Note: the PDK is modified. The flow below ran on ASAP7 with modified .lib files, in which the cells' delays, pin capacitances and power were randomly rescaled. The results are therefore not those of the original ASAP7. The other PDK files (.lef, .gds, wire RC) are unchanged.

File: src/rtl/branch_predictor.sv
// Direct-mapped BTB with 2-bit saturating counters, combinational lookup and resolve-time update.
// Optional statistics counters are compiled in when BPRED_STATS_EN is defined.
module branch_predictor #(
  parameter int ENTRIES = 16
) (
  input  logic        clk,
  input  logic        rst,
  input  logic [31:0] pc,
  output logic        predTaken,
  output logic [31:0] predTarget,
  input  logic        resolveValid,
  input  logic [31:0] resolvePc,
  input  logic        resolveTaken,
  input  logic [31:0] resolveTarget,
  input  logic        resolvePredTaken,
  input  logic [31:0] resolvePredTarget,
  output logic        mispredict,
  output logic [31:0] redirectPc
`ifdef BPRED_STATS_EN
  ,
  output logic [31:0] statBranches,
  output logic [31:0] statMispredicts
`endif
);

  localparam int IDX_W = $clog2(ENTRIES);
  localparam int TAG_W = 30 - IDX_W;

  logic             r_valid  [ENTRIES];
  logic [TAG_W-1:0] r_tag    [ENTRIES];
  logic [31:0]      r_target [ENTRIES];
  logic [1:0]       r_ctr    [ENTRIES];

  logic [IDX_W-1:0] w_idx;
  logic [TAG_W-1:0] w_tag;
  logic             w_hit;
  logic [IDX_W-1:0] w_resIdx;
  logic [TAG_W-1:0] w_resTag;
  logic             w_resHit;
  logic             w_unused;

  assign w_idx    = pc[IDX_W+1:2];
  assign w_tag    = pc[31:IDX_W+2];
  assign w_resIdx = resolvePc[IDX_W+1:2];
  assign w_resTag = resolvePc[31:IDX_W+2];
  assign w_unused = ^{pc[1:0], resolvePc[1:0]};

  // Lookup reads the registered arrays only, so a same-cycle update is seen next cycle.
  assign w_hit      = r_valid[w_idx] && (r_tag[w_idx] == w_tag);
  assign predTaken  = w_hit && r_ctr[w_idx][1];
  assign predTarget = predTaken ? r_target[w_idx] : pc + 32'd4;

  assign w_resHit   = r_valid[w_resIdx] && (r_tag[w_resIdx] == w_resTag);
  assign mispredict = resolveValid &&
                      ((resolveTaken != resolvePredTaken) ||
                       (resolveTaken && (resolveTarget != resolvePredTarget)));
  assign redirectPc = resolveTaken ? resolveTarget : resolvePc + 32'd4;

  // Tag and target are deliberately left unreset; valid=0 masks them.
  always_ff @(posedge clk) begin
    if (rst) begin
      for (int i = 0; i < ENTRIES; i++) begin
        r_valid[i] <= 1'b0;
        r_ctr[i]   <= 2'b01;
      end
    end else if (resolveValid) begin
      if (w_resHit) begin
        if (resolveTaken) begin
          if (r_ctr[w_resIdx] != 2'b11) r_ctr[w_resIdx] <= r_ctr[w_resIdx] + 2'd1;
          r_target[w_resIdx] <= resolveTarget;
        end else if (r_ctr[w_resIdx] != 2'b00) begin
          r_ctr[w_resIdx] <= r_ctr[w_resIdx] - 2'd1;
        end
      end else if (resolveTaken) begin
        r_valid[w_resIdx]  <= 1'b1;
        r_tag[w_resIdx]    <= w_resTag;
        r_target[w_resIdx] <= resolveTarget;
        r_ctr[w_resIdx]    <= 2'b10;
      end
    end
  end

`ifdef BPRED_STATS_EN
  logic [31:0] r_statBranches;
  logic [31:0] r_statMispredicts;

  always_ff @(posedge clk) begin
    if (rst) begin
      r_statBranches    <= 32'd0;
      r_statMispredicts <= 32'd0;
    end else begin
      if (resolveValid) r_statBranches <= r_statBranches + 32'd1;
      if (mispredict)   r_statMispredicts <= r_statMispredicts + 32'd1;
    end
  end

  assign statBranches    = r_statBranches;
  assign statMispredicts = r_statMispredicts;
`endif

endmodule

File: config.mk
export PLATFORM = asap7
export DESIGN_NAME = branch_predictor
export DESIGN_NICKNAME = d
export VERILOG_FILES = /design/src/rtl/branch_predictor.sv
export SDC_FILE = /design/constraint.sdc
export NUM_CORES = 1
export LEC_CHECK = 0
export BC_NLDM_LIB_FILES = /design/modified/asap7sc7p5t_AO_RVT_FF_nldm_211120.lib /design/modified/asap7sc7p5t_INVBUF_RVT_FF_nldm_220122.lib /design/modified/asap7sc7p5t_OA_RVT_FF_nldm_211120.lib /design/modified/asap7sc7p5t_SIMPLE_RVT_FF_nldm_211120.lib /design/modified/asap7sc7p5t_SEQ_RVT_FF_nldm_220123.lib
export BUFFER_PORTS_ARGS = -buffer_cell BUFx4_ASAP7_75t_R
export CAP_MARGIN = 5
export CORE_AREA = 0.5 0.5 36.2 36.4
export CORNER = BC
export DETAILED_ROUTE_END_ITERATION = 12
export DIE_AREA = 0 0 36.7 36.9
export GPL_TIMING_DRIVEN = 0
export PLACE_DENSITY_LB_ADDON = 0.3
export SLEW_MARGIN = 20
export SYNTH_ARGS = -nofsm -noshare
export SYNTH_HDL_FRONTEND = slang
export SYNTH_SLANG_ARGS = --single-unit
File: constraint.sdc
# times in ps, capacitances in fF
create_clock -name clk -period 470 [get_ports clk]
set_input_delay 70.5 -clock clk [delete_from_list [all_inputs] [get_ports clk]]
set_output_delay 70.5 -clock clk [all_outputs]
set_load 2 [all_outputs]
File: asap7_excerpts/config.mk
# Excerpt of asap7/config.mk
# A value set with ?= is a default, which the design's own settings replace.
export DONT_USE_CELLS          = *x1p*_ASAP7* *xp*_ASAP7*
export DONT_USE_CELLS          += SDF* ICG*
export PLACE_DENSITY ?= 0.60
export MIN_ROUTING_LAYER       ?= M2
export MIN_CLK_ROUTING_LAYER   ?= M4
export MAX_ROUTING_LAYER       ?= M7
File: asap7_excerpts/tech.lef
# Excerpt of asap7/lef/asap7_tech_1x_201209.lef
LAYER M1
  TYPE ROUTING ;
  DIRECTION VERTICAL ;
  PITCH 0.036 ;
  WIDTH 0.018 ;
END M1
LAYER M2
  TYPE ROUTING ;
  DIRECTION HORIZONTAL ;
  WIDTH 0.018 ;
  PITCH 0.045 0.036 ;
END M2
LAYER M3
  TYPE ROUTING ;
  DIRECTION VERTICAL ;
  PITCH 0.036 ;
  WIDTH 0.018 ;
END M3
LAYER M4
  TYPE ROUTING ;
  DIRECTION HORIZONTAL ;
  PITCH 0.048 ;
  WIDTH 0.024 ;
END M4
LAYER M5
  TYPE ROUTING ;
  DIRECTION VERTICAL ;
  PITCH 0.048 ;
  WIDTH 0.024 ;
END M5
LAYER M6
  TYPE ROUTING ;
  DIRECTION HORIZONTAL ;
  PITCH 0.064 ;
  WIDTH 0.032 ;
END M6
LAYER M7
  TYPE ROUTING ;
  DIRECTION VERTICAL ;
  PITCH 0.064 ;
  WIDTH 0.032 ;
  TYPE ROUTING ;
  DIRECTION VERTICAL ;
END M7
# Excerpt of asap7/lef/asap7sc7p5t_28_R_1x_220121a.lef
SITE asap7sc7p5t
  CLASS CORE ;
  SIZE 0.054 BY 0.270 ;
END asap7sc7p5t
File: asap7_excerpts/setRC.tcl
# Excerpt of asap7/setRC.tcl
# Resistance in kohm and capacitance in fF, per um of wire. Final timing uses extracted values instead.
set_layer_rc -layer M2 -resistance 4.62311E-02 -capacitance 1.84542E-01
set_layer_rc -layer M3 -resistance 3.63251E-02 -capacitance 1.53955E-01
set_layer_rc -layer M4 -resistance 2.03083E-02 -capacitance 1.89434E-01
set_layer_rc -layer M5 -resistance 1.93005E-02 -capacitance 1.71593E-01
set_layer_rc -layer M6 -resistance 1.18619E-02 -capacitance 1.76146E-01
set_layer_rc -layer M7 -resistance 1.25311E-02 -capacitance 1.47030E-01
set_wire_rc -signal -resistance 3.23151E-02 -capacitance 1.73323E-01
set_wire_rc -clock -resistance 5.13971E-02 -capacitance 1.44549E-01
File: asap7_excerpts/modified/cells.lib
/* Modified .lib (not the original ASAP7 values) */
/* An excerpt, not the whole library; the values are the modified ones that the flow read. It holds,
   for a selection of cell families, the type with the most instances after synthesis (run 1). Some
   cells of the worst setup path after synthesis (run 1) are included. Delay tables are given for
   some arcs of that path, cut to the rows and columns near its slews and loads. Where several
   tables fit an arc's edges, the slowest sets its delay; tables that set no delay on this path are
   left out. Further tables are examples, with their first few index points only. All files have the
   units and conditions of the first. Other cells, attributes and tables are omitted. */
/* /design/modified/asap7sc7p5t_AO_RVT_FF_nldm_211120.lib (modified) */
library (asap7sc7p5t_AO_RVT_FF_nldm_211120) {
  delay_model : table_lookup;
  capacitive_load_unit (1,ff);
  leakage_power_unit : "1pW";
  time_unit : "1ps";
  voltage_unit : "1V";
  nom_voltage : 0.77;
  lu_table_template (delay_template_7x7_x1) {
    variable_1 : input_net_transition;
    variable_2 : total_output_net_capacitance;
  }
  power_lut_template (power_template_7x7_x1) {
    variable_1 : input_transition_time;
    variable_2 : total_output_net_capacitance;
  }
  cell (AO21x1_ASAP7_75t_R) {
    area : 0.08748;
    leakage_power () {
      value : 74.6337;
    }
    pin (Y) {
      direction : output;
      function : "(A1 * A2) + (B)";
      max_capacitance : 46.08;
      timing () {
        related_pin : "A1";
        timing_sense : positive_unate;
        timing_type : combinational;
        cell_rise (delay_template_7x7_x1) {
          index_1 ("5, 10, 20");
          index_2 ("0.72, 1.44");
          values ( \
            "6.64497, 7.87082", \
            "7.11812, 8.34597", \
            "7.9015, 9.15181" \
          );
        }
      }
      internal_power () {
        related_pin : "B";
        when : "(!A1 * !A2)";
        rise_power (power_template_7x7_x1) {
          index_1 ("5, 10, 20");
          index_2 ("0.72, 1.44, 2.88");
          values ( \
            "0.154458, 0.161725, 0.168026", \
            "0.147042, 0.153021, 0.159543", \
            "0.142699, 0.148119, 0.155007" \
          );
        }
      }
    }
    pin (A1) {
      direction : input;
      capacitance : 0.682009;
    }
    pin (A2) {
      direction : input;
      capacitance : 0.69759;
    }
    pin (B) {
      direction : input;
      capacitance : 0.697909;
    }
  }
}
/* /design/modified/asap7sc7p5t_INVBUF_RVT_FF_nldm_220122.lib (modified) */
library (asap7sc7p5t_INVBUF_RVT_FF_nldm_211120) {
  lu_table_template (delay_template_7x7_x1) {
    variable_1 : input_net_transition;
    variable_2 : total_output_net_capacitance;
  }
  cell (BUFx2_ASAP7_75t_R) {
    area : 0.0729;
    leakage_power () {
      value : 71.3225;
    }
    pin (Y) {
      direction : output;
      function : "A";
      max_capacitance : 92.16;
    }
    pin (A) {
      direction : input;
      capacitance : 0.773236;
    }
  }
  cell (BUFx6f_ASAP7_75t_R) {
    area : 0.1458;
    pin (Y) {
      direction : output;
      function : "A";
      max_capacitance : 184.32;
      timing () {
        related_pin : "A";
        timing_sense : positive_unate;
        timing_type : combinational;
        cell_rise (delay_template_7x7_x1) {
          index_1 ("5, 10, 20");
          index_2 ("5.76, 11.52");
          values ( \
            "7.85576, 9.64764", \
            "8.81163, 10.588", \
            "10.3701, 12.1541" \
          );
        }
      }
    }
    pin (A) {
      direction : input;
      capacitance : 1.78643;
    }
  }
  cell (INVx1_ASAP7_75t_R) {
    area : 0.04374;
    leakage_power () {
      value : 25.4406;
    }
    pin (Y) {
      direction : output;
      function : "!A";
      max_capacitance : 46.08;
      timing () {
        related_pin : "A";
        timing_sense : negative_unate;
        timing_type : combinational;
        cell_rise (delay_template_7x7_x1) {
          index_1 ("5, 10");
          index_2 ("0.72, 1.44, 2.88");
          values ( \
            "2.83143, 3.90805, 6.01623", \
            "3.63719, 4.82483, 6.92351" \
          );
        }
      }
    }
    pin (A) {
      direction : input;
      capacitance : 0.758925;
    }
  }
}
/* /design/modified/asap7sc7p5t_OA_RVT_FF_nldm_211120.lib (modified) */
library (asap7sc7p5t_OA_RVT_FF_nldm_211120) {
  lu_table_template (delay_template_7x7_x1) {
    variable_1 : input_net_transition;
    variable_2 : total_output_net_capacitance;
  }
  power_lut_template (power_template_7x7_x1) {
    variable_1 : input_transition_time;
    variable_2 : total_output_net_capacitance;
  }
  cell (OA211x2_ASAP7_75t_R) {
    area : 0.11664;
    leakage_power () {
      value : 105.475;
    }
    pin (Y) {
      direction : output;
      function : "(A1 * B * C) + (A2 * B * C)";
      max_capacitance : 92.16;
      internal_power () {
        related_pin : "C";
        when : "(!A1 * A2 * B)";
        rise_power (power_template_7x7_x1) {
          index_1 ("5, 10, 20");
          index_2 ("1.44, 2.88");
          values ( \
            "0.268477, 0.275495", \
            "0.265987, 0.272768", \
            "0.262897, 0.268626" \
          );
        }
      }
    }
    pin (A1) {
      direction : input;
      capacitance : 0.584459;
    }
    pin (A2) {
      direction : input;
      capacitance : 0.616053;
    }
    pin (B) {
      direction : input;
      capacitance : 0.471978;
    }
    pin (C) {
      direction : input;
      capacitance : 0.483042;
    }
  }
  cell (OA21x2_ASAP7_75t_R) {
    area : 0.10206;
    pin (Y) {
      direction : output;
      function : "(A1 * B) + (A2 * B)";
      max_capacitance : 92.16;
      timing () {
        related_pin : "A2";
        timing_sense : positive_unate;
        timing_type : combinational;
        cell_rise (delay_template_7x7_x1) {
          index_1 ("5, 10");
          index_2 ("1.44, 2.88");
          values ( \
            "10.8022, 12.6051", \
            "11.7807, 13.5834" \
          );
        }
      }
    }
    pin (A1) {
      direction : input;
      capacitance : 0.667826;
    }
    pin (A2) {
      direction : input;
      capacitance : 0.700369;
    }
    pin (B) {
      direction : input;
      capacitance : 0.687227;
    }
  }
}
/* /design/modified/asap7sc7p5t_SIMPLE_RVT_FF_nldm_211120.lib (modified) */
library (asap7sc7p5t_SIMPLE_RVT_FF_nldm_250407) {
  lu_table_template (delay_template_7x7) {
    variable_1 : input_net_transition;
    variable_2 : total_output_net_capacitance;
  }
  cell (AND3x1_ASAP7_75t_R) {
    area : 0.08748;
    cell_leakage_power : 41.2687;
    leakage_power () {
      value : 41.2687;
    }
    pin (Y) {
      direction : output;
      function : "(A * B * C)";
      max_capacitance : 46.08;
    }
    pin (A) {
      direction : input;
      capacitance : 0.646789;
    }
    pin (B) {
      direction : input;
      capacitance : 0.606323;
    }
    pin (C) {
      direction : input;
      capacitance : 0.638963;
    }
  }
  cell (AND5x2_ASAP7_75t_R) {
    area : 0.2916;
    pin (Y) {
      direction : output;
      function : "(A * B * C * D * E)";
      max_capacitance : 368.64;
      timing () {
        related_pin : "B";
        timing_sense : positive_unate;
        timing_type : combinational;
        cell_rise (delay_template_7x7) {
          index_1 ("5, 10, 20");
          index_2 ("5.76, 11.52, 23.04");
          values ( \
            "29.6546, 38.0144, 52.8887", \
            "30.6614, 39.0017, 53.9056", \
            "32.5744, 40.9164, 55.8038" \
          );
        }
      }
    }
    pin (A) {
      direction : input;
      capacitance : 1.07576;
    }
    pin (B) {
      direction : input;
      capacitance : 1.02821;
    }
    pin (C) {
      direction : input;
      capacitance : 1.05969;
    }
    pin (D) {
      direction : input;
      capacitance : 1.02672;
    }
    pin (E) {
      direction : input;
      capacitance : 1.01512;
    }
  }
  cell (NAND2x1_ASAP7_75t_R) {
    area : 0.08748;
    cell_leakage_power : 57.688;
    leakage_power () {
      value : 57.688;
    }
    pin (Y) {
      direction : output;
      function : "(!A) + (!B)";
      max_capacitance : 46.08;
      timing () {
        related_pin : "A";
        timing_sense : negative_unate;
        timing_type : combinational;
        cell_rise (delay_template_7x7) {
          index_1 ("5, 10");
          index_2 ("0.72, 1.44");
          values ( \
            "7.28964, 9.17177", \
            "8.83034, 10.7237" \
          );
        }
      }
    }
    pin (A) {
      direction : input;
      capacitance : 1.23004;
    }
    pin (B) {
      direction : input;
      capacitance : 1.23183;
    }
  }
  cell (NOR2x1_ASAP7_75t_R) {
    area : 0.08748;
    cell_leakage_power : 44.038;
    leakage_power () {
      value : 44.038;
    }
    pin (Y) {
      direction : output;
      function : "(!A * !B)";
      max_capacitance : 46.08;
      timing () {
        related_pin : "A";
        timing_sense : negative_unate;
        timing_type : combinational;
        cell_rise (delay_template_7x7) {
          index_1 ("5, 10");
          index_2 ("0.72, 1.44");
          values ( \
            "4.73646, 6.05516", \
            "5.58723, 6.94802" \
          );
        }
      }
    }
    pin (A) {
      direction : input;
      capacitance : 1.3618;
    }
    pin (B) {
      direction : input;
      capacitance : 1.38024;
    }
  }
  cell (OR3x1_ASAP7_75t_R) {
    area : 0.08748;
    cell_leakage_power : 71.3506;
    leakage_power () {
      value : 71.3506;
    }
    pin (Y) {
      direction : output;
      function : "(A) + (B) + (C)";
      max_capacitance : 46.08;
      timing () {
        related_pin : "A";
        timing_sense : positive_unate;
        timing_type : combinational;
        cell_rise (delay_template_7x7) {
          index_1 ("5, 10, 20");
          index_2 ("0.72, 1.44");
          values ( \
            "6.89002, 8.32561", \
            "7.86062, 9.29803", \
            "9.18638, 10.6445" \
          );
        }
      }
    }
    pin (A) {
      direction : input;
      capacitance : 0.581789;
    }
    pin (B) {
      direction : input;
      capacitance : 0.545736;
    }
    pin (C) {
      direction : input;
      capacitance : 0.575179;
    }
  }
  cell (XNOR2x2_ASAP7_75t_R) {
    area : 0.16038;
    cell_leakage_power : 101.881;
    leakage_power () {
      value : 101.881;
    }
    pin (Y) {
      direction : output;
      function : "(A * B) + (!A * !B)";
      max_capacitance : 92.16;
    }
    pin (A) {
      direction : input;
      capacitance : 1.13635;
    }
    pin (B) {
      direction : input;
      capacitance : 1.06506;
    }
  }
  cell (XOR2x1_ASAP7_75t_R) {
    area : 0.17496;
    pin (Y) {
      direction : output;
      function : "(A * !B) + (!A * B)";
      max_capacitance : 46.08;
      timing () {
        related_pin : "B";
        timing_sense : positive_unate;
        timing_type : combinational;
        when : "!A";
        cell_rise (delay_template_7x7) {
          index_1 ("5, 10");
          index_2 ("0.72, 1.44");
          values ( \
            "7.44486, 8.49596", \
            "8.12911, 9.18907" \
          );
        }
      }
    }
    pin (A) {
      direction : input;
      capacitance : 1.78547;
    }
    pin (B) {
      direction : input;
      capacitance : 1.78177;
    }
  }
}
/* /design/modified/asap7sc7p5t_SEQ_RVT_FF_nldm_220123.lib (modified) */
library (asap7sc7p5t_SEQ_RVT_FF_nldm_220123) {
  lu_table_template (delay_template_7x7) {
    variable_1 : input_net_transition;
    variable_2 : total_output_net_capacitance;
  }
  power_lut_template (passive_power_template_7x1) {
    variable_1 : input_transition_time;
  }
  cell (DFFHQNx1_ASAP7_75t_R) {
    area : 0.2916;
    leakage_power () {
      value : 90.4188;
    }
    pin (QN) {
      direction : output;
      function : "IQN";
      max_capacitance : 46.08;
      timing () {
        related_pin : "CLK";
        timing_sense : non_unate;
        timing_type : rising_edge;
        cell_rise (delay_template_7x7) {
          index_1 ("5, 10, 20");
          index_2 ("0.72, 1.44, 2.88");
          values ( \
            "19.9154, 21.8809, 25.0944", \
            "20.8434, 22.7854, 26.0026", \
            "22.3561, 24.3227, 27.5357" \
          );
        }
      }
    }
    pin (CLK) {
      direction : input;
      capacitance : 0.464589;
      internal_power () {
        when : "(!D * !QN)";
        fall_power (passive_power_template_7x1) {
          index_1 ("5, 10, 20");
          values ( \
            "0.854027, 0.847134, 0.840998" \
          );
        }
      }
    }
    pin (D) {
      direction : input;
      capacitance : 0.553001;
    }
    ff (IQN,IQNN) {
      clocked_on : "CLK";
      next_state : "!D";
    }
  }
}
(results with the modified .lib)
## Word-level counts from Yosys, hierarchy flattened

Memories as Yosys holds them, arrays and structs flattened.
Cells that the tools add are included.

| word-level totals | value |
|---|---|
| RAM bits | 976 |
| input port bits | 133 |
| memories kept | 4 |
| bits in registers | 0 |
| logic and storage cells | 59 |
| output and inout port bits | 66 |

Memory list:

| memory | words | width | read ports | clocked after memory_dff | wr ports | RTL line | source |
|---|---|---|---|---|---|---|---|
| r_target | 16 | 32 | 1 | 0 | 1 | 31 | `logic [31:0] r_target [ENTRIES];` |
| r_tag | 16 | 26 | 2 | 0 | 1 | 30 | `logic [TAG_W-1:0] r_tag [ENTRIES];` |
| r_ctr | 16 | 2 | 2 | 0 | 16 | 32 | `logic [1:0] r_ctr [ENTRIES];` |
| r_valid | 16 | 1 | 2 | 0 | 16 | 29 | `logic r_valid [ENTRIES];` |

| operators by class | value |
|---|---|
| add/subtract/negate cells | 4 |
| eq/ne operators | 5 |
| reductions and logical operators | 9 |
| muxes and demuxes | 34 |
| bitwise logic cells | 3 |

Operators by type and width:

| kind | count |
|---|---|
| 32-bit two-way mux | 3 |
| 32-bit by 3-bit adder with 32-bit output (second input constant) | 2 |
| 26-bit equality test | 2 |
| 32-bit != test | 1 |
| 1-bit two-way mux | 26 |
| 4-bit two-way mux | 2 |
| 2-bit two-way mux | 3 |
| 1-bit logical AND | 5 |
| 1-bit bitwise OR | 3 |
| 2-bit by 1-bit adder with 2-bit output (second input constant) | 1 |
| 2-bit != test (second input constant) | 1 |
| 2-bit nonzero test | 1 |
| 2-bit OR reduction | 1 |
| 2-bit by 1-bit subtractor with 2-bit output (second input constant) | 1 |
| 1-bit logical OR | 1 |
| 1-bit != test | 1 |
| 1-bit OR reduction | 1 |

## Longest topological paths before layout

Gate-level depths: netlist (run 1).
An unclocked memory read counts as a cell.

| depth | value |
|---|---|
| depth in word-level cells | 12 |
| mapped depth | 19 |
| depth with buffers taken out | 11 |

## Worst setup path before layout (run 1)

Ideal clock, no wire load.

| path | value |
|---|---|
| path type | in2out |
| start point | input pc[3] |
| end point | output predTarget[31] |
| path buffers | 1 |
| cell stages on the path | 12 |
| arrival time | 339.2 ps |
| slack | 60.3 ps |
| required time | 399.5 ps |
| cells stage by stage | BUFx6f -> AND5x2 -> AND5x2 -> AND5x2 -> AND5x2 -> AND4x2 -> AND4x2 -> AND3x2 -> AND3x2 -> AND2x4 -> XOR2x1 -> OA21x2 |

| between the ends | value |
|---|---|
| longest elaborated chain between the ends | 5 |
| elaborated cells on any way between the ends | 9 |
| those cells by class | add/sub: 1; eq/ne: 1; mux: 1; reduce/logical: 2; memory: 4 |

Ends and longest elaborated chain:

| item | RTL line | source |
|---|---|---|
| from (decl) | 8 | `input logic [31:0] pc,` |
| memory 16 x 26 bit | - |  |
| 26-bit equality test | 49 | `assign w_hit = r_valid[w_idx] && (r_tag[w_idx] == w_tag);` |
| 1-bit logical AND | 49 |  |
| 1-bit logical AND | 50 | `assign predTaken = w_hit && r_ctr[w_idx][1];` |
| 32-bit two-way mux * | 51 | `assign predTarget = predTaken ? r_target[w_idx] : pc + 32'd4;` |
| to (decl) | 10 | `output logic [31:0] predTarget,` |

Every way passes the cells marked *; elsewhere a longest branch is shown, timed or not.

## Worst setup path after layout (run 1)

| path | value |
|---|---|
| start point | input pc[2] |
| end point | output predTarget[8] |

The elaborated chain is that of the path after synthesis.

## Use of the excerpt's cells after synthesis (run 1)

Cells by type:

| cell type | count | area of all instances (um^2) |
|---|---|---|
| AO21x1 | 1043 | 91.242 |
| DFFHQNx1 | 976 | 284.602 |
| NAND2x1 | 689 | 60.274 |
| INVx1 | 651 | 28.475 |
| BUFx2 | 636 | 46.364 |
| OA211x2 | 614 | 71.617 |
| NOR2x1 | 596 | 52.138 |
| AND3x1 | 540 | 47.239 |
| OR3x1 | 265 | 23.182 |
| OA21x2 | 138 | 14.084 |
| XNOR2x2 | 51 | 8.179 |
| AND5x2 | 4 | 1.166 |
| XOR2x1 | 1 | 0.175 |
| BUFx6f | 1 | 0.146 |
| other types (26) | 591 | 69.095 |
| total | 6796 | 797.978 |

## Worst setup path after synthesis (run 1), arc by arc

Ideal clock, no wire load.

| start of the path | value |
|---|---|
| path type | in2out |
| input arrival | 70.5 ps |

Arc by arc:

| cell type | arc | edge in and out | slew at the input (ps) | fanout | load (fF) | arc delay (ps) | arrival at the output (ps) |
|---|---|---|---|---|---|---|---|
| BUFx6f | A -> Y | rise -> rise | 0.0 | 10 | 7.97 | 7.6 | 78.1 |
| AND5x2 | B -> Y | rise -> rise | 6.9 | 5 | 4.56 | 28.3 | 106.4 |
| AND5x2 | E -> Y | rise -> rise | 19.5 | 7 | 6.56 | 36.0 | 142.4 |
| AND5x2 | D -> Y | rise -> rise | 24.9 | 2 | 2.08 | 30.4 | 172.8 |
| AND5x2 | E -> Y | rise -> rise | 13.0 | 3 | 2.92 | 30.0 | 202.8 |
| AND4x2 | D -> Y | rise -> rise | 15.2 | 4 | 3.63 | 29.5 | 232.4 |
| AND4x2 | D -> Y | rise -> rise | 17.3 | 3 | 3.00 | 28.7 | 261.1 |
| AND3x2 | C -> Y | rise -> rise | 15.6 | 3 | 3.00 | 23.4 | 284.5 |
| AND3x2 | C -> Y | rise -> rise | 13.9 | 2 | 2.21 | 21.7 | 306.2 |
| AND2x4 | B -> Y | rise -> rise | 11.7 | 1 | 1.78 | 13.8 | 320.0 |
| XOR2x1 | B -> Y | rise -> rise | 6.2 | 1 | 0.70 | 7.6 | 327.6 |
| OA21x2 | A2 -> Y | rise -> rise | 5.8 | 1 | 2.00 | 11.7 | 339.2 |

| end of the path | value |
|---|---|
| arrival time | 339.2 ps |
| required time | 399.5 ps |
| slack | 60.3 ps |

(results with the modified .lib)
==> summary.md, run 1 <==
| Metric | Value |
|---|---|
| Relative slew slack | `59.1%` |
| Post-CTS Hold Buffers | `0` |
| Final Hold Vio Count | `0` |
| Wire per inst | `4.46 um` |
| M3 usage | `51.9%` |
| Port bufs | `187` |
| Final min period | `478 ps` |
| M2 Use GR | `48.4%` |
| Cell Area, Synth | `798 sq um` |
| Row cnt | `132` |
| Final worst setup slack | `-8.01 ps` |
| Yosys reg bits | `976` |
| Antenna Cells | `0` |
| Global route hottest layer | `M3` |
| P&R area growth vs syn | `5.85%` |
| Post-Syn Instances | `6796` |
| Via density | `9.90` |
| Worst Path Required | `400 ps` |
| Crit path DAT | `408 ps` |
| Max cap viols | `0` |
| Worst vdd ir | `0.00508 V` |
| Nature of the critical path endpoint | `output pin` |
| Die Height | `36.9 um` |
| Worst Tran Pin Value | `131 ps` |
| Clock Latency Late Sink | `58 ps` |
| # clock sinks | `976` |
| H-Tree Depth | `2` |
| Period utilization | `102%` |
| Share of cells above drive strength 1 | `27.2%` |
| First-pass GRT wire length | `42800 um` |
| Drt first-iter violations | `2855` |
| Yosys cell types | `40` |
| Router iterations before antenna repair | `6` |
| Final Power | `10.2 mW` |
| TritonCTS clock tree | `done` |
| Setup-failing EPs final | `20` |
| Synth warnings | `1` |
| Post-DP HPWL | `24000 um` |
| Die width | `36.7 um` |
| Worst-path fanout max | `10` |
| Total overflow reported by the global router | `0` |
| Cell area power density | `12000 mW/mm^2` |
| Final Util | `66.5%` |
| Crit path kind | `in -> out` |
| Max Freq | `2.09 GHz` |
| Top_reg_cell synth | `DFFHQNx1` |
| Final WL | `33000 um` |
| Initial Util | `62.8%` |
| GR Layer Usage M4 | `17.1%` |
| Fillers | `6999` |
| DR DRC count | `0` |
| CP Launch Type | `input pin` |
| Largest net degree at the start of global routing | `34` |
| CTS Buf Count | `41` |
| Core area | `0.00127 sq mm` |
| CTS root buffer | `BUFx8` |
| Worst Skew | `9.41 ps` |
| DR vias | `73153` |
| Boundary pin count | `199` |
| Gr usage total | `27.9%` |
| Sequential fraction of the synthesis area | `35.7%` |
| Post-synth ARST share | `0%` |
| ANT nets after route | `0` |
| Final setup TNS | `-104 ps` |
| Final #Nets | `7159` |
| RePlAce Congestion | `0.860` |
| Hold Slack | `20.4 ps` |
| Reg2Reg Setup Slack | `134 ps` |
| Failing checks | `negative setup slack` |
| Final Max Slew Viols | `0` |
| Syn nets | `6929` |
| Post-CTS Setup Inserts | `0` |
| Unrepaired setup endpoints after global routing | `no` |
| Die area | `0.00135 sq mm` |
| Mean Syn Cell Area | `0.117 sq um` |
| Reg clk slew, reported paths | `12 ps` |
| Hold Crit Class | `reg -> reg` |
| Leak pwr | `427 nW` |
| Longest Clk Path Bufs | `3` |
| Outcome | `finished, violations left` |
| Number of global-route vias before repair | `60098` |
[cells by family (layout without fill, tap and decap cells)]
group                     after synthesis  in the layout  share of synthesized area, %
buffers and inverters                1290           1550                          9.42
and+or+nand+nor                      2326           2326                          25.9
AOI/OAI and AO/OA                    2116           2116                          27.3
DFF                                   976            976                          35.7
xor gates and xnor gates               88             88                          1.77
[registers in the layout (all words and copies together), names as in the netlist]
register and cells:
r_ctr 32, r_tag 416, r_target 512, r_valid 16
[timing repair]
| action | in CTS | in global routing |
|---|---|---|
| resized for setup | 1 | 0 |
| setup endpoints to repair | 12 | 1 |
| pin swaps | 0 | 1 |
[metal layers]
layer | vias to the layer above | routed length, um
M3 | 9831 | 14000
M1 | 23515 | -
M6 | 75 | 557
M4 | 2826 | 6880
M5 | 444 | 3970
M7 | - | 273
M2 | 36462 | 7290
[per-stage QoR]
stage | cell area [sq um] | setup slack (ps) | std cells
3_5_place_dp | 827 | -4.56 | 7314
4_1_cts | 845 | 11.0 | 7387
5_1_grt | 845 | 1.74 | 7387
3_3_place_gp | 827 | -5.68 | 7314
2_1_floorplan | 798 | 60.3 | 6796
6_report | 845 | -8.01 | 7387
[final timing paths]
path / from / end / depth (start not counted)
worst max-delay path: pc[2] / predTarget[8] / 16
worst min-delay path: r_ctr[0][0]$_SDFFCE_PN1P_ / r_ctr[0][0]$_SDFFCE_PN1P_ / 1
worst max register to register: r_tag[3][10]$_DFFE_PP_ / r_tag[13][16]$_DFFE_PP_ / 14
worst min register to register: r_ctr[0][0]$_SDFFCE_PN1P_ / r_ctr[0][0]$_SDFFCE_PN1P_ / 1
[cell usage in the layout, fill, tap and decap left out, types with 4 or more instances in the layout]
cell type,count
OR2x2,50
OR4x1,33
AOI211x1,9
BUFx4,187
OR3x1,265
AOI22x1,22
NAND3x1,8
OAI22x1,7
AND5x2,5
INVx1,655
AO221x1,12
OA21x2,138
OAI21x1,79
OA33x2,17
XNOR2x2,51
NOR2x1,596
OR5x1,5
AO32x1,29
OA22x2,5
AND3x1,540
AO22x1,8
AO211x2,4
NAND2x1,689
BUFx8,5
AND4x1,16
BUFx12,4
OA211x2,614
AND2x2,95
AOI21x1,125
BUFx2,636
AO21x1,1043
BUFx16f,40
AND5x1,19
BUFx3,6
BUFx4f,5
DFFHQNx1,976
XOR2x2,36
[synth_stat cells (all sizes together) (2+ instances only)]
master | count | area [sq um]
AO21 | 1043 | 91.2
DFFHQN | 976 | 285
NAND2 | 689 | 60.3
INV | 651 | 28.5
BUF | 639 | 46.7
OA211 | 614 | 71.6
NOR2 | 596 | 52.1
AND3 | 542 | 47.4
OR3 | 265 | 23.2
OA21 | 138 | 14.1
AOI21 | 125 | 14.6
AND2 | 96 | 8.46
OAI21 | 79 | 9.21
XNOR2 | 51 | 8.18
OR2 | 50 | 4.37
XOR2 | 37 | 5.95
OR4 | 33 | 3.37
AO32 | 29 | 3.38
AND5 | 24 | 3.50
AOI22 | 22 | 3.21
AND4 | 18 | 1.87
OA33 | 17 | 2.48
AO221 | 12 | 1.75
AOI211 | 9 | 1.57
AO22 | 8 | 1.05
NAND3 | 8 | 1.28
OAI22 | 7 | 1.02
OA22 | 5 | 0.729
OR5 | 5 | 0.583
AO211 | 4 | 0.933
OA31 | 2 | 0.437
[final cells by class]
class,count,area (sq um),area share (%)
repair buffers,187,19.1,2.26
plain buffers,639,46.7,5.53
clock buffers,58,15.6,1.84
flip-flops and latches,976,285,33.7
clock inverters,15,2.22,0.262
well taps,331,9.65,1.14
multi-input cells,4530,438,51.9
inverters,651,28.5,3.37
[where the power goes]
group          switching, mW  total (mW)  leakage [nW]  internal (mW)
logic                   1.21        2.77           327           1.56
clock network           1.14        2.21          13.5           1.07
registers              0.500        5.19          86.2           4.69
total                   2.85        10.2           427           7.31
[critical path: stages]
cell and delay (ps):
BUFx3 9, BUFx2 16, BUFx2 18, BUFx2 20, BUFx2 21, AO21x1 11, OA211x2 18, OAI21x1 12
AND3x1 20, AND5x1 34, AND5x2 41, INVx1 17, BUFx2 19, BUFx2 17, OA21x2 14, BUFx4 12
Note: power is estimated with default switching activity, not from simulation.
==> run 2: changes to the inputs <==
--- a/config.mk
+++ b/config.mk
@@ -8,10 +8,12 @@
 export BC_NLDM_LIB_FILES = /design/modified/asap7sc7p5t_AO_RVT_FF_nldm_211120.lib /design/modified/asap7sc7p5t_INVBUF_RVT_FF_nldm_220122.lib /design/modified/asap7sc7p5t_OA_RVT_FF_nldm_211120.lib /design/modified/asap7sc7p5t_SIMPLE_RVT_FF_nldm_211120.lib /design/modified/asap7sc7p5t_SEQ_RVT_FF_nldm_220123.lib
 export BUFFER_PORTS_ARGS = -buffer_cell BUFx4_ASAP7_75t_R
 export CAP_MARGIN = 5
-export CORE_AREA = 0.5 0.5 36.2 36.4
+export CELL_PAD_IN_SITES_DETAIL_PLACEMENT = 0
+export CELL_PAD_IN_SITES_GLOBAL_PLACEMENT = 2
+export CORE_AREA = 0.5 0.5 44.8 45
 export CORNER = BC
 export DETAILED_ROUTE_END_ITERATION = 12
-export DIE_AREA = 0 0 36.7 36.9
+export DIE_AREA = 0 0 45.3 45.5
 export GPL_TIMING_DRIVEN = 0
 export PLACE_DENSITY_LB_ADDON = 0.3
 export SLEW_MARGIN = 20
(results with the modified .lib)
==> run 2 against run 1 <==
  * The run now ends clean
  * Non-clock buffer count increased by 2
  * First-iteration DRC count decreased by 33%
  * Maximum frequency increased by 2.3%
  * Total power increased by 5.9%
  * Cell count increased by 1.2%
  * Clock skew increased by 3.6 ps
  * Sequential power about the same
  * Combinational power about the same
  * Critical path depth increased by 1
  * Clock power increased by 26%
  * Final area increased by 1.1%
  * Wire length increased by 12%
  * Critical endpoint is now predTarget[18]
  * Largest power group unchanged
  * Highest routed layer unchanged
==> summary.md, run 2 (same netlist as run 1, synthesis figures left out) <==
| Metric | Value |
|---|---|
| Final Max Slew Viols | `0` |
| Port bufs | `187` |
| Most frequent cells in the layout | `1043 x AO21x1, 976 x DFFHQNx1, 689 x NAND2x1` |
| First-pass GRT wire length | `47000 um` |
| Reg2Reg Setup Slack | `113 ps` |
| DR DRC count | `0` |
| Final setup TNS | `0 ps` |
| H-Tree Depth | `2` |
| CTS root buffer | `BUFx16f` |
| Worst Path Required | `400 ps` |
| Unrepaired setup endpoints after global routing | `no` |
| Cell area power density | `12600 mW/mm^2` |
| Period utilization | `99.4%` |
| Max FFs per register | `512` |
| Hold path depth | `1` |
| Final min period | `467 ps` |
| TritonCTS clock tree | `done` |
| Boundary pin count | `199` |
| Switching portion of total power | `27.3%` |
| Reg-to-Reg End | `r_tag[14][12]$_DFFE_PP_` |
| Initial Util | `40.7%` |
| Reg2reg start | `r_tag[11][23]$_DFFE_PP_` |
| Worst Skew | `13.0 ps` |
| Max cap viols | `0` |
| Most used cell along the critical path | `BUFx2` |
| Post-DP HPWL | `28200 um` |
| Logic gate share of total power | `26.0%` |
| Crit path DAT | `397 ps` |
| Wire per inst | `4.95 um` |
| Worst vdd ir | `0.00508 V` |
| Longest Clk Path Bufs | `3` |
| Worst-path fanout max | `10` |
| Leak pwr | `433 nW` |
| Reg clk slew, reported paths | `11 ps` |
| Top Registers | `r_target (512), r_tag (416), r_ctr (32)` |
| CP Cell Sequence | `BUFx3 > BUFx2 > BUFx2 > BUFx2 > BUFx2 > OA211x2 > OA21x2 > AO21x1 > AO21x1 > XNOR2x2 > AND3x1 > AND5x2 > INVx1 > BUFx2 > BUFx2 > OA21x2 > BUFx4` |
| Antenna Cells | `0` |
| Drt first-iter violations | `1909` |
| # clock sinks | `976` |
| ANT nets after route | `0` |
| Internal power | `7.82 mW` |
| Row cnt | `164` |
| CP Launch Type | `input pin` |
| Die Height | `45.5 um` |
| Clock Latency Late Sink | `59 ps` |
| Most common cell after layout, fill and taps aside | `AO21x1` |
| Clock power share | `25.8%` |
| Fillers | `10382` |
| Largest net degree at the start of global routing | `32` |
| Router iterations before antenna repair | `6` |
| Via density | `9.59` |
| P&R area growth vs syn | `7.00%` |
| Total overflow reported by the global router | `0` |
| Hold Crit Class | `reg -> reg` |
| Slowest CP cell | `AND5x2` |
| Setup-failing EPs final | `0` |
| Final Hold Vio Count | `0` |
| Core area | `0.00196 sq mm` |
| Sw power | `2.94 mW` |
| Part of the power in registers | `48.2%` |
| Final WL | `37000 um` |
| DR vias | `71692` |
| CTS Buf Count | `44` |
| Min-delay src | `r_ctr[0][0]$_SDFFCE_PN1P_` |
| Hold Slack | `20.5 ps` |
| Outcome | `finished clean` |
| Gr usage total | `20.7%` |
| Die area | `0.00206 sq mm` |
| Number of global-route vias before repair | `56650` |
| Worst Tran Pin Value | `113 ps` |
| Final #Nets | `7164` |
| Nature of the critical path endpoint | `output pin` |
| RePlAce Congestion | `0.712` |
| R2r worst-path depth | `14` |
| Crit path kind | `in -> out` |
| Share of cells above drive strength 1 | `27.3%` |
| Max Freq | `2.14 GHz` |
| Relative slew slack | `64.6%` |
| Max incr delay on CP | `36 ps` |
| Min-Delay Endpoint | `r_ctr[0][0]$_SDFFCE_PN1P_` |
| Die width | `45.3 um` |
| Most flops, register | `r_target` |
-- run 2: cell count changes in the layout (fill, tap and decap cells not counted), sizes merged --
| cell | before | now |
|---|---|---|
| BUF | 884 | 889 |
| INV | 662 | 666 |
| CKINVDC | 4 | 5 |
-- run 2: worst max-delay path: cells and delay by family --
| kind | cells | cell delay (ps) |
|---|---|---|
| compound gates | 5 | 73 |
| xor+xnor | 1 | 11 |
| buf+inv | 9 | 152 |
| simple gates | 2 | 59 |
-- run 2: power by group through the flow --
stage	clock network (mW)	logic, mW	registers [mW]
detailed placement	0	2.74	5.29
CTS	2.75	2.75	5.20
global placement	0	2.73	5.28
floorplan	0	2.27	5.24
finish	2.78	2.80	5.19
global route	2.83	2.85	5.21
-- run 2: layout make-up --
| class | instances | area, sq um | share of cell area, % |
|---|---|---|---|
| Clock inverter | 20 | 2.83 | 0.331 |
| Sequential cell | 976 | 285 | 33.3 |
| Clock buffer | 61 | 21.6 | 2.53 |
| Timing Repair Buffer | 189 | 19.3 | 2.26 |
| Inverter | 651 | 28.5 | 3.33 |
| Buffer | 639 | 46.7 | 5.47 |
| Multi-Input combinational cell | 4530 | 438 | 51.3 |
| Tap cell | 411 | 12.0 | 1.40 |
-- run 2: through the flow --
step / total power, mW / setup WS [ps] / cell area [sq um] / utilization, % / cells
after CTS: 10.7 / 2.76 / 854 / 43.6 / 7475
after global routing: 10.9 / 6.82 / 854 / 43.6 / 7477
after detailed placement: 8.03 / -17.8 / 829 / 42.3 / 7394
after global placement: 8.02 / -18.0 / 829 / 42.3 / 7394
after floorplan: 7.51 / 60.3 / 798 / - / 6796
final: 10.8 / 2.61 / 854 / 43.6 / 7477
-- run 2: what timing repair did --
action,4_1_cts,5_1_grt
setup buffers,0,2
cloned,0,0
setup endpoints to repair,23,20
gates resized for setup,1,0
hold buffers,0,0
pin swaps,1,0
-- run 2: worst max path at each step --
stage / slack, ps / endpoint / start
after floorplan: 60 / predTarget[31] / pc[3]
after global placement: -18 / predTarget[18] / pc[2]
after detailed placement: -18 / predTarget[18] / pc[2]
after CTS: 3 / predTarget[18] / pc[2]
after global routing: 7 / predTarget[18] / pc[2]
final: 3 / predTarget[18] / pc[2]
-- run 2: routing by layer --
metal  GRT usage (%)  wire length (um)  vias up
M7             0.653               149        -
M6             0.213                92       36
M5              7.37              2140       80
M4              8.76              5170     1069
M3              42.7             17700     6938
M2              41.4             11700    40039
M1                 -                 -    23530
==> run 3: changes to the inputs <==
--- a/config.mk
+++ b/config.mk
@@ -8,14 +8,15 @@
 export BC_NLDM_LIB_FILES = /design/modified/asap7sc7p5t_AO_RVT_FF_nldm_211120.lib /design/modified/asap7sc7p5t_INVBUF_RVT_FF_nldm_220122.lib /design/modified/asap7sc7p5t_OA_RVT_FF_nldm_211120.lib /design/modified/asap7sc7p5t_SIMPLE_RVT_FF_nldm_211120.lib /design/modified/asap7sc7p5t_SEQ_RVT_FF_nldm_220123.lib
 export BUFFER_PORTS_ARGS = -buffer_cell BUFx4_ASAP7_75t_R
 export CAP_MARGIN = 5
-export CELL_PAD_IN_SITES_DETAIL_PLACEMENT = 0
-export CELL_PAD_IN_SITES_GLOBAL_PLACEMENT = 2
-export CORE_AREA = 0.5 0.5 44.8 45
+export CELL_PAD_IN_SITES_DETAIL_PLACEMENT = 1
+export CELL_PAD_IN_SITES_GLOBAL_PLACEMENT = 1
+export CORE_AREA = 0.5 0.5 40.6 40.8
 export CORNER = BC
 export DETAILED_ROUTE_END_ITERATION = 12
-export DIE_AREA = 0 0 45.3 45.5
+export DIE_AREA = 0 0 41.1 41.3
 export GPL_TIMING_DRIVEN = 0
 export PLACE_DENSITY_LB_ADDON = 0.3
+export SKIP_LAST_GASP = 1
 export SLEW_MARGIN = 20
 export SYNTH_ARGS = -nofsm -noshare
 export SYNTH_HDL_FRONTEND = slang
(results with the modified .lib)
==> run 3 against run 2 <==
  * The flow now finishes with violations (negative setup slack)
  * Register-to-register slack improved by 9 ps
  * Worst hold slack got worse by 0.28 ps
  * Via count up 0.66%
  * Final area is 0.89% lower
  * Sequential share of layout area increased by 0.30 points
  * Sequential power is essentially flat
  * Total power shrank 5.2%
  * Clock power fell by 21%
  * Non-clock buffer count grew 1
  * Clock-buffer cell count stayed put
  * Flip-flop and latch count is the same
  * Critical path type unchanged
  * Critical endpoint is now predTarget[9]
  * Largest power group unchanged
==> summary.md, run 3 (same netlist as run 1, synthesis figures left out) <==
| Metric | Value |
|---|---|
| Outcome | `finished, violations left` |
| Failing checks | `negative setup slack` |
| Via density | `9.71` |
| Final WL | `34800 um` |
| Number of global-route vias before repair | `61044` |
| Top Family by Delay on Critical Path | `buffers and inverters` |
| Period utilization | `101%` |
| Final #Nets | `7162` |
| CTS root buffer | `BUFx8` |
| First-pass GRT wire length | `45500 um` |
| Port bufs | `187` |
| Final Hold Vio Count | `0` |
| Die area | `0.00170 sq mm` |
| DR DRC count | `0` |
| Core area | `0.00161 sq mm` |
| DR vias | `72162` |
| Register area | `285 sq um` |
| Crit path DAT | `402 ps` |
| Boundary pin count | `199` |
| Reg2Reg Setup Slack | `122 ps` |
| Hold path depth | `1` |
| # clock sinks | `976` |
| Total overflow reported by the global router | `0` |
| Area after DPL | `828 sq um` |
| Fillers | `11621` |
| P&R area growth vs syn | `6.05%` |
| Clock Latency Late Sink | `64 ps` |
| Worst Skew | `15.2 ps` |
| Cell area power density | `12100 mW/mm^2` |
| Die Height | `41.3 um` |
| Worst vdd ir | `0.00508 V` |
| Final instance area | `846 sq um` |
| Share of cells above drive strength 1 | `27.2%` |
| Final Max Slew Viols | `0` |
| Final Power | `10.2 mW` |
| Worst setup path start | `pc[2]` |
| CP Cell Sequence | `BUFx3 > BUFx2 > BUFx2 > BUFx2 > BUFx2 > AO21x1 > OA211x2 > OAI21x1 > AND3x1 > AND5x1 > AND5x2 > INVx1 > BUFx2 > BUFx2 > OA21x2 > BUFx4` |
| Worst Path Required | `400 ps` |
| Hold Slack | `20.2 ps` |
| Reg clk slew, reported paths | `14 ps` |
| ANT nets after route | `0` |
| Wl on M2 | `9790 um` |
| Relative slew slack | `67.2%` |
| Nature of the critical path endpoint | `output pin` |
| WL M3 | `16200 um` |
| Post-CTS Hold Buffers | `0` |
| Setup-failing EPs final | `4` |
| Gr usage total | `23.6%` |
| Antenna Cells | `0` |
| CP Launch Type | `input pin` |
| Reg-to-Reg End | `r_tag[13][12]$_DFFE_PP_` |
| Most frequent cells in the layout | `1043 x AO21x1, 976 x DFFHQNx1, 689 x NAND2x1` |
| Worst-path fanout max | `10` |
| Final setup TNS | `-9.44 ps` |
| Crit path kind | `in -> out` |
| Max Freq | `2.11 GHz` |
| Wire per inst | `4.69 um` |
| Final worst setup slack | `-2.85 ps` |
| Worst Tran Pin Value | `105 ps` |
| Top Registers | `r_target (512), r_tag (416), r_ctr (32)` |
| RePlAce Congestion | `0.828` |
| Reg2reg start | `r_tag[15][22]$_DFFE_PP_` |
| Hold Crit Class | `reg -> reg` |
| Post-DP HPWL | `26800 um` |
| Most used cell along the critical path | `BUFx2` |
| TritonCTS clock tree | `done` |
| Max FFs per register | `512` |
| Crit path buffers/inverters | `9` |
| Multi-input combinational cell area | `439 sq um` |
| CTS Buf Count | `41` |
| Router iterations before antenna repair | `7` |
| Largest net degree at the start of global routing | `32` |
| Longest Clk Path Bufs | `3` |
| R2r worst-path depth | `14` |
| Initial Util | `49.6%` |
| Max incr delay on CP | `40 ps` |
| Leak pwr | `427 nW` |
| Drt first-iter violations | `2045` |
| Final Util | `52.6%` |
| Most flops, register | `r_target` |
| Slowest CP cell | `AND5x2` |
| CP Depth | `16` |
| H-Tree Depth | `2` |
| M4 WL | `5710 um` |
| Max cap viols | `0` |
| Final min period | `473 ps` |
| Row cnt | `149` |
| Most common cell after layout, fill and taps aside | `AO21x1` |
| CP Capture Point | `predTarget[9]` |
| Die width | `41.1 um` |
[run 3: repair_timing]
item / in CTS / in global routing
endpoints found under the setup margin: 0 / 22
setup buffers: 0 / 3
gates resized for setup: 0 / 2
[run 3: power by group]
| group | internal (mW) | switching [mW] | leakage (nW) |
|---|---|---|---|
| Combinational | 1.56 | 1.24 | 327 |
| Clock | 1.07 | 1.15 | 13.4 |
| Sequential | 4.69 | 0.507 | 86.2 |
| Total | 7.31 | 2.90 | 427 |
[run 3: layout make-up]
class / instances / share of cell area [%]
repair buffers: 190 / 2.29
flip-flops and latches: 976 / 33.6
plain buffers: 639 / 5.52
well taps: 373 / 1.29
clock buffers: 61 / 1.84
clock inverters: 13 / 0.252
multi-input cells: 4530 / 51.8
inverters: 651 / 3.36
[run 3: per-stage QoR]
step | cells | setup slack (ps)
finish | 7433 | -2.85
global route | 7433 | -0.878
CTS | 7430 | 1.62
detailed placement | 7356 | 2.15
global placement | 7356 | 2.49
floorplan | 6796 | 60.3
[run 3: worst min-delay path by stage]
stage | from | end | slack, ps
finish | r_ctr[0][0]$_SDFFCE_PN1P_ | r_ctr[0][0]$_SDFFCE_PN1P_ | 20
global route | r_ctr[0][0]$_SDFFCE_PN1P_ | r_ctr[0][0]$_SDFFCE_PN1P_ | 21
CTS | resolveTarget[24] | r_target[10][24]$_DFFE_PP_ | 17
detailed placement | r_ctr[0][0]$_SDFFCE_PN1P_ | r_ctr[0][0]$_SDFFCE_PN1P_ | 20
global placement | r_ctr[0][0]$_SDFFCE_PN1P_ | r_ctr[0][0]$_SDFFCE_PN1P_ | 20
floorplan | r_ctr[0][0]$_SDFFCE_PN1P_ | r_ctr[0][0]$_SDFFCE_PN1P_ | 19
[run 3: per-layer routing]
layer  share of wire, %  global-route usage (%)
M3                   47                    47.7
M7                 0.61                    1.18
M4                   16                    10.8
M5                  7.7                    11.1
M2                   28                    45.0
M6                 0.63                   0.708
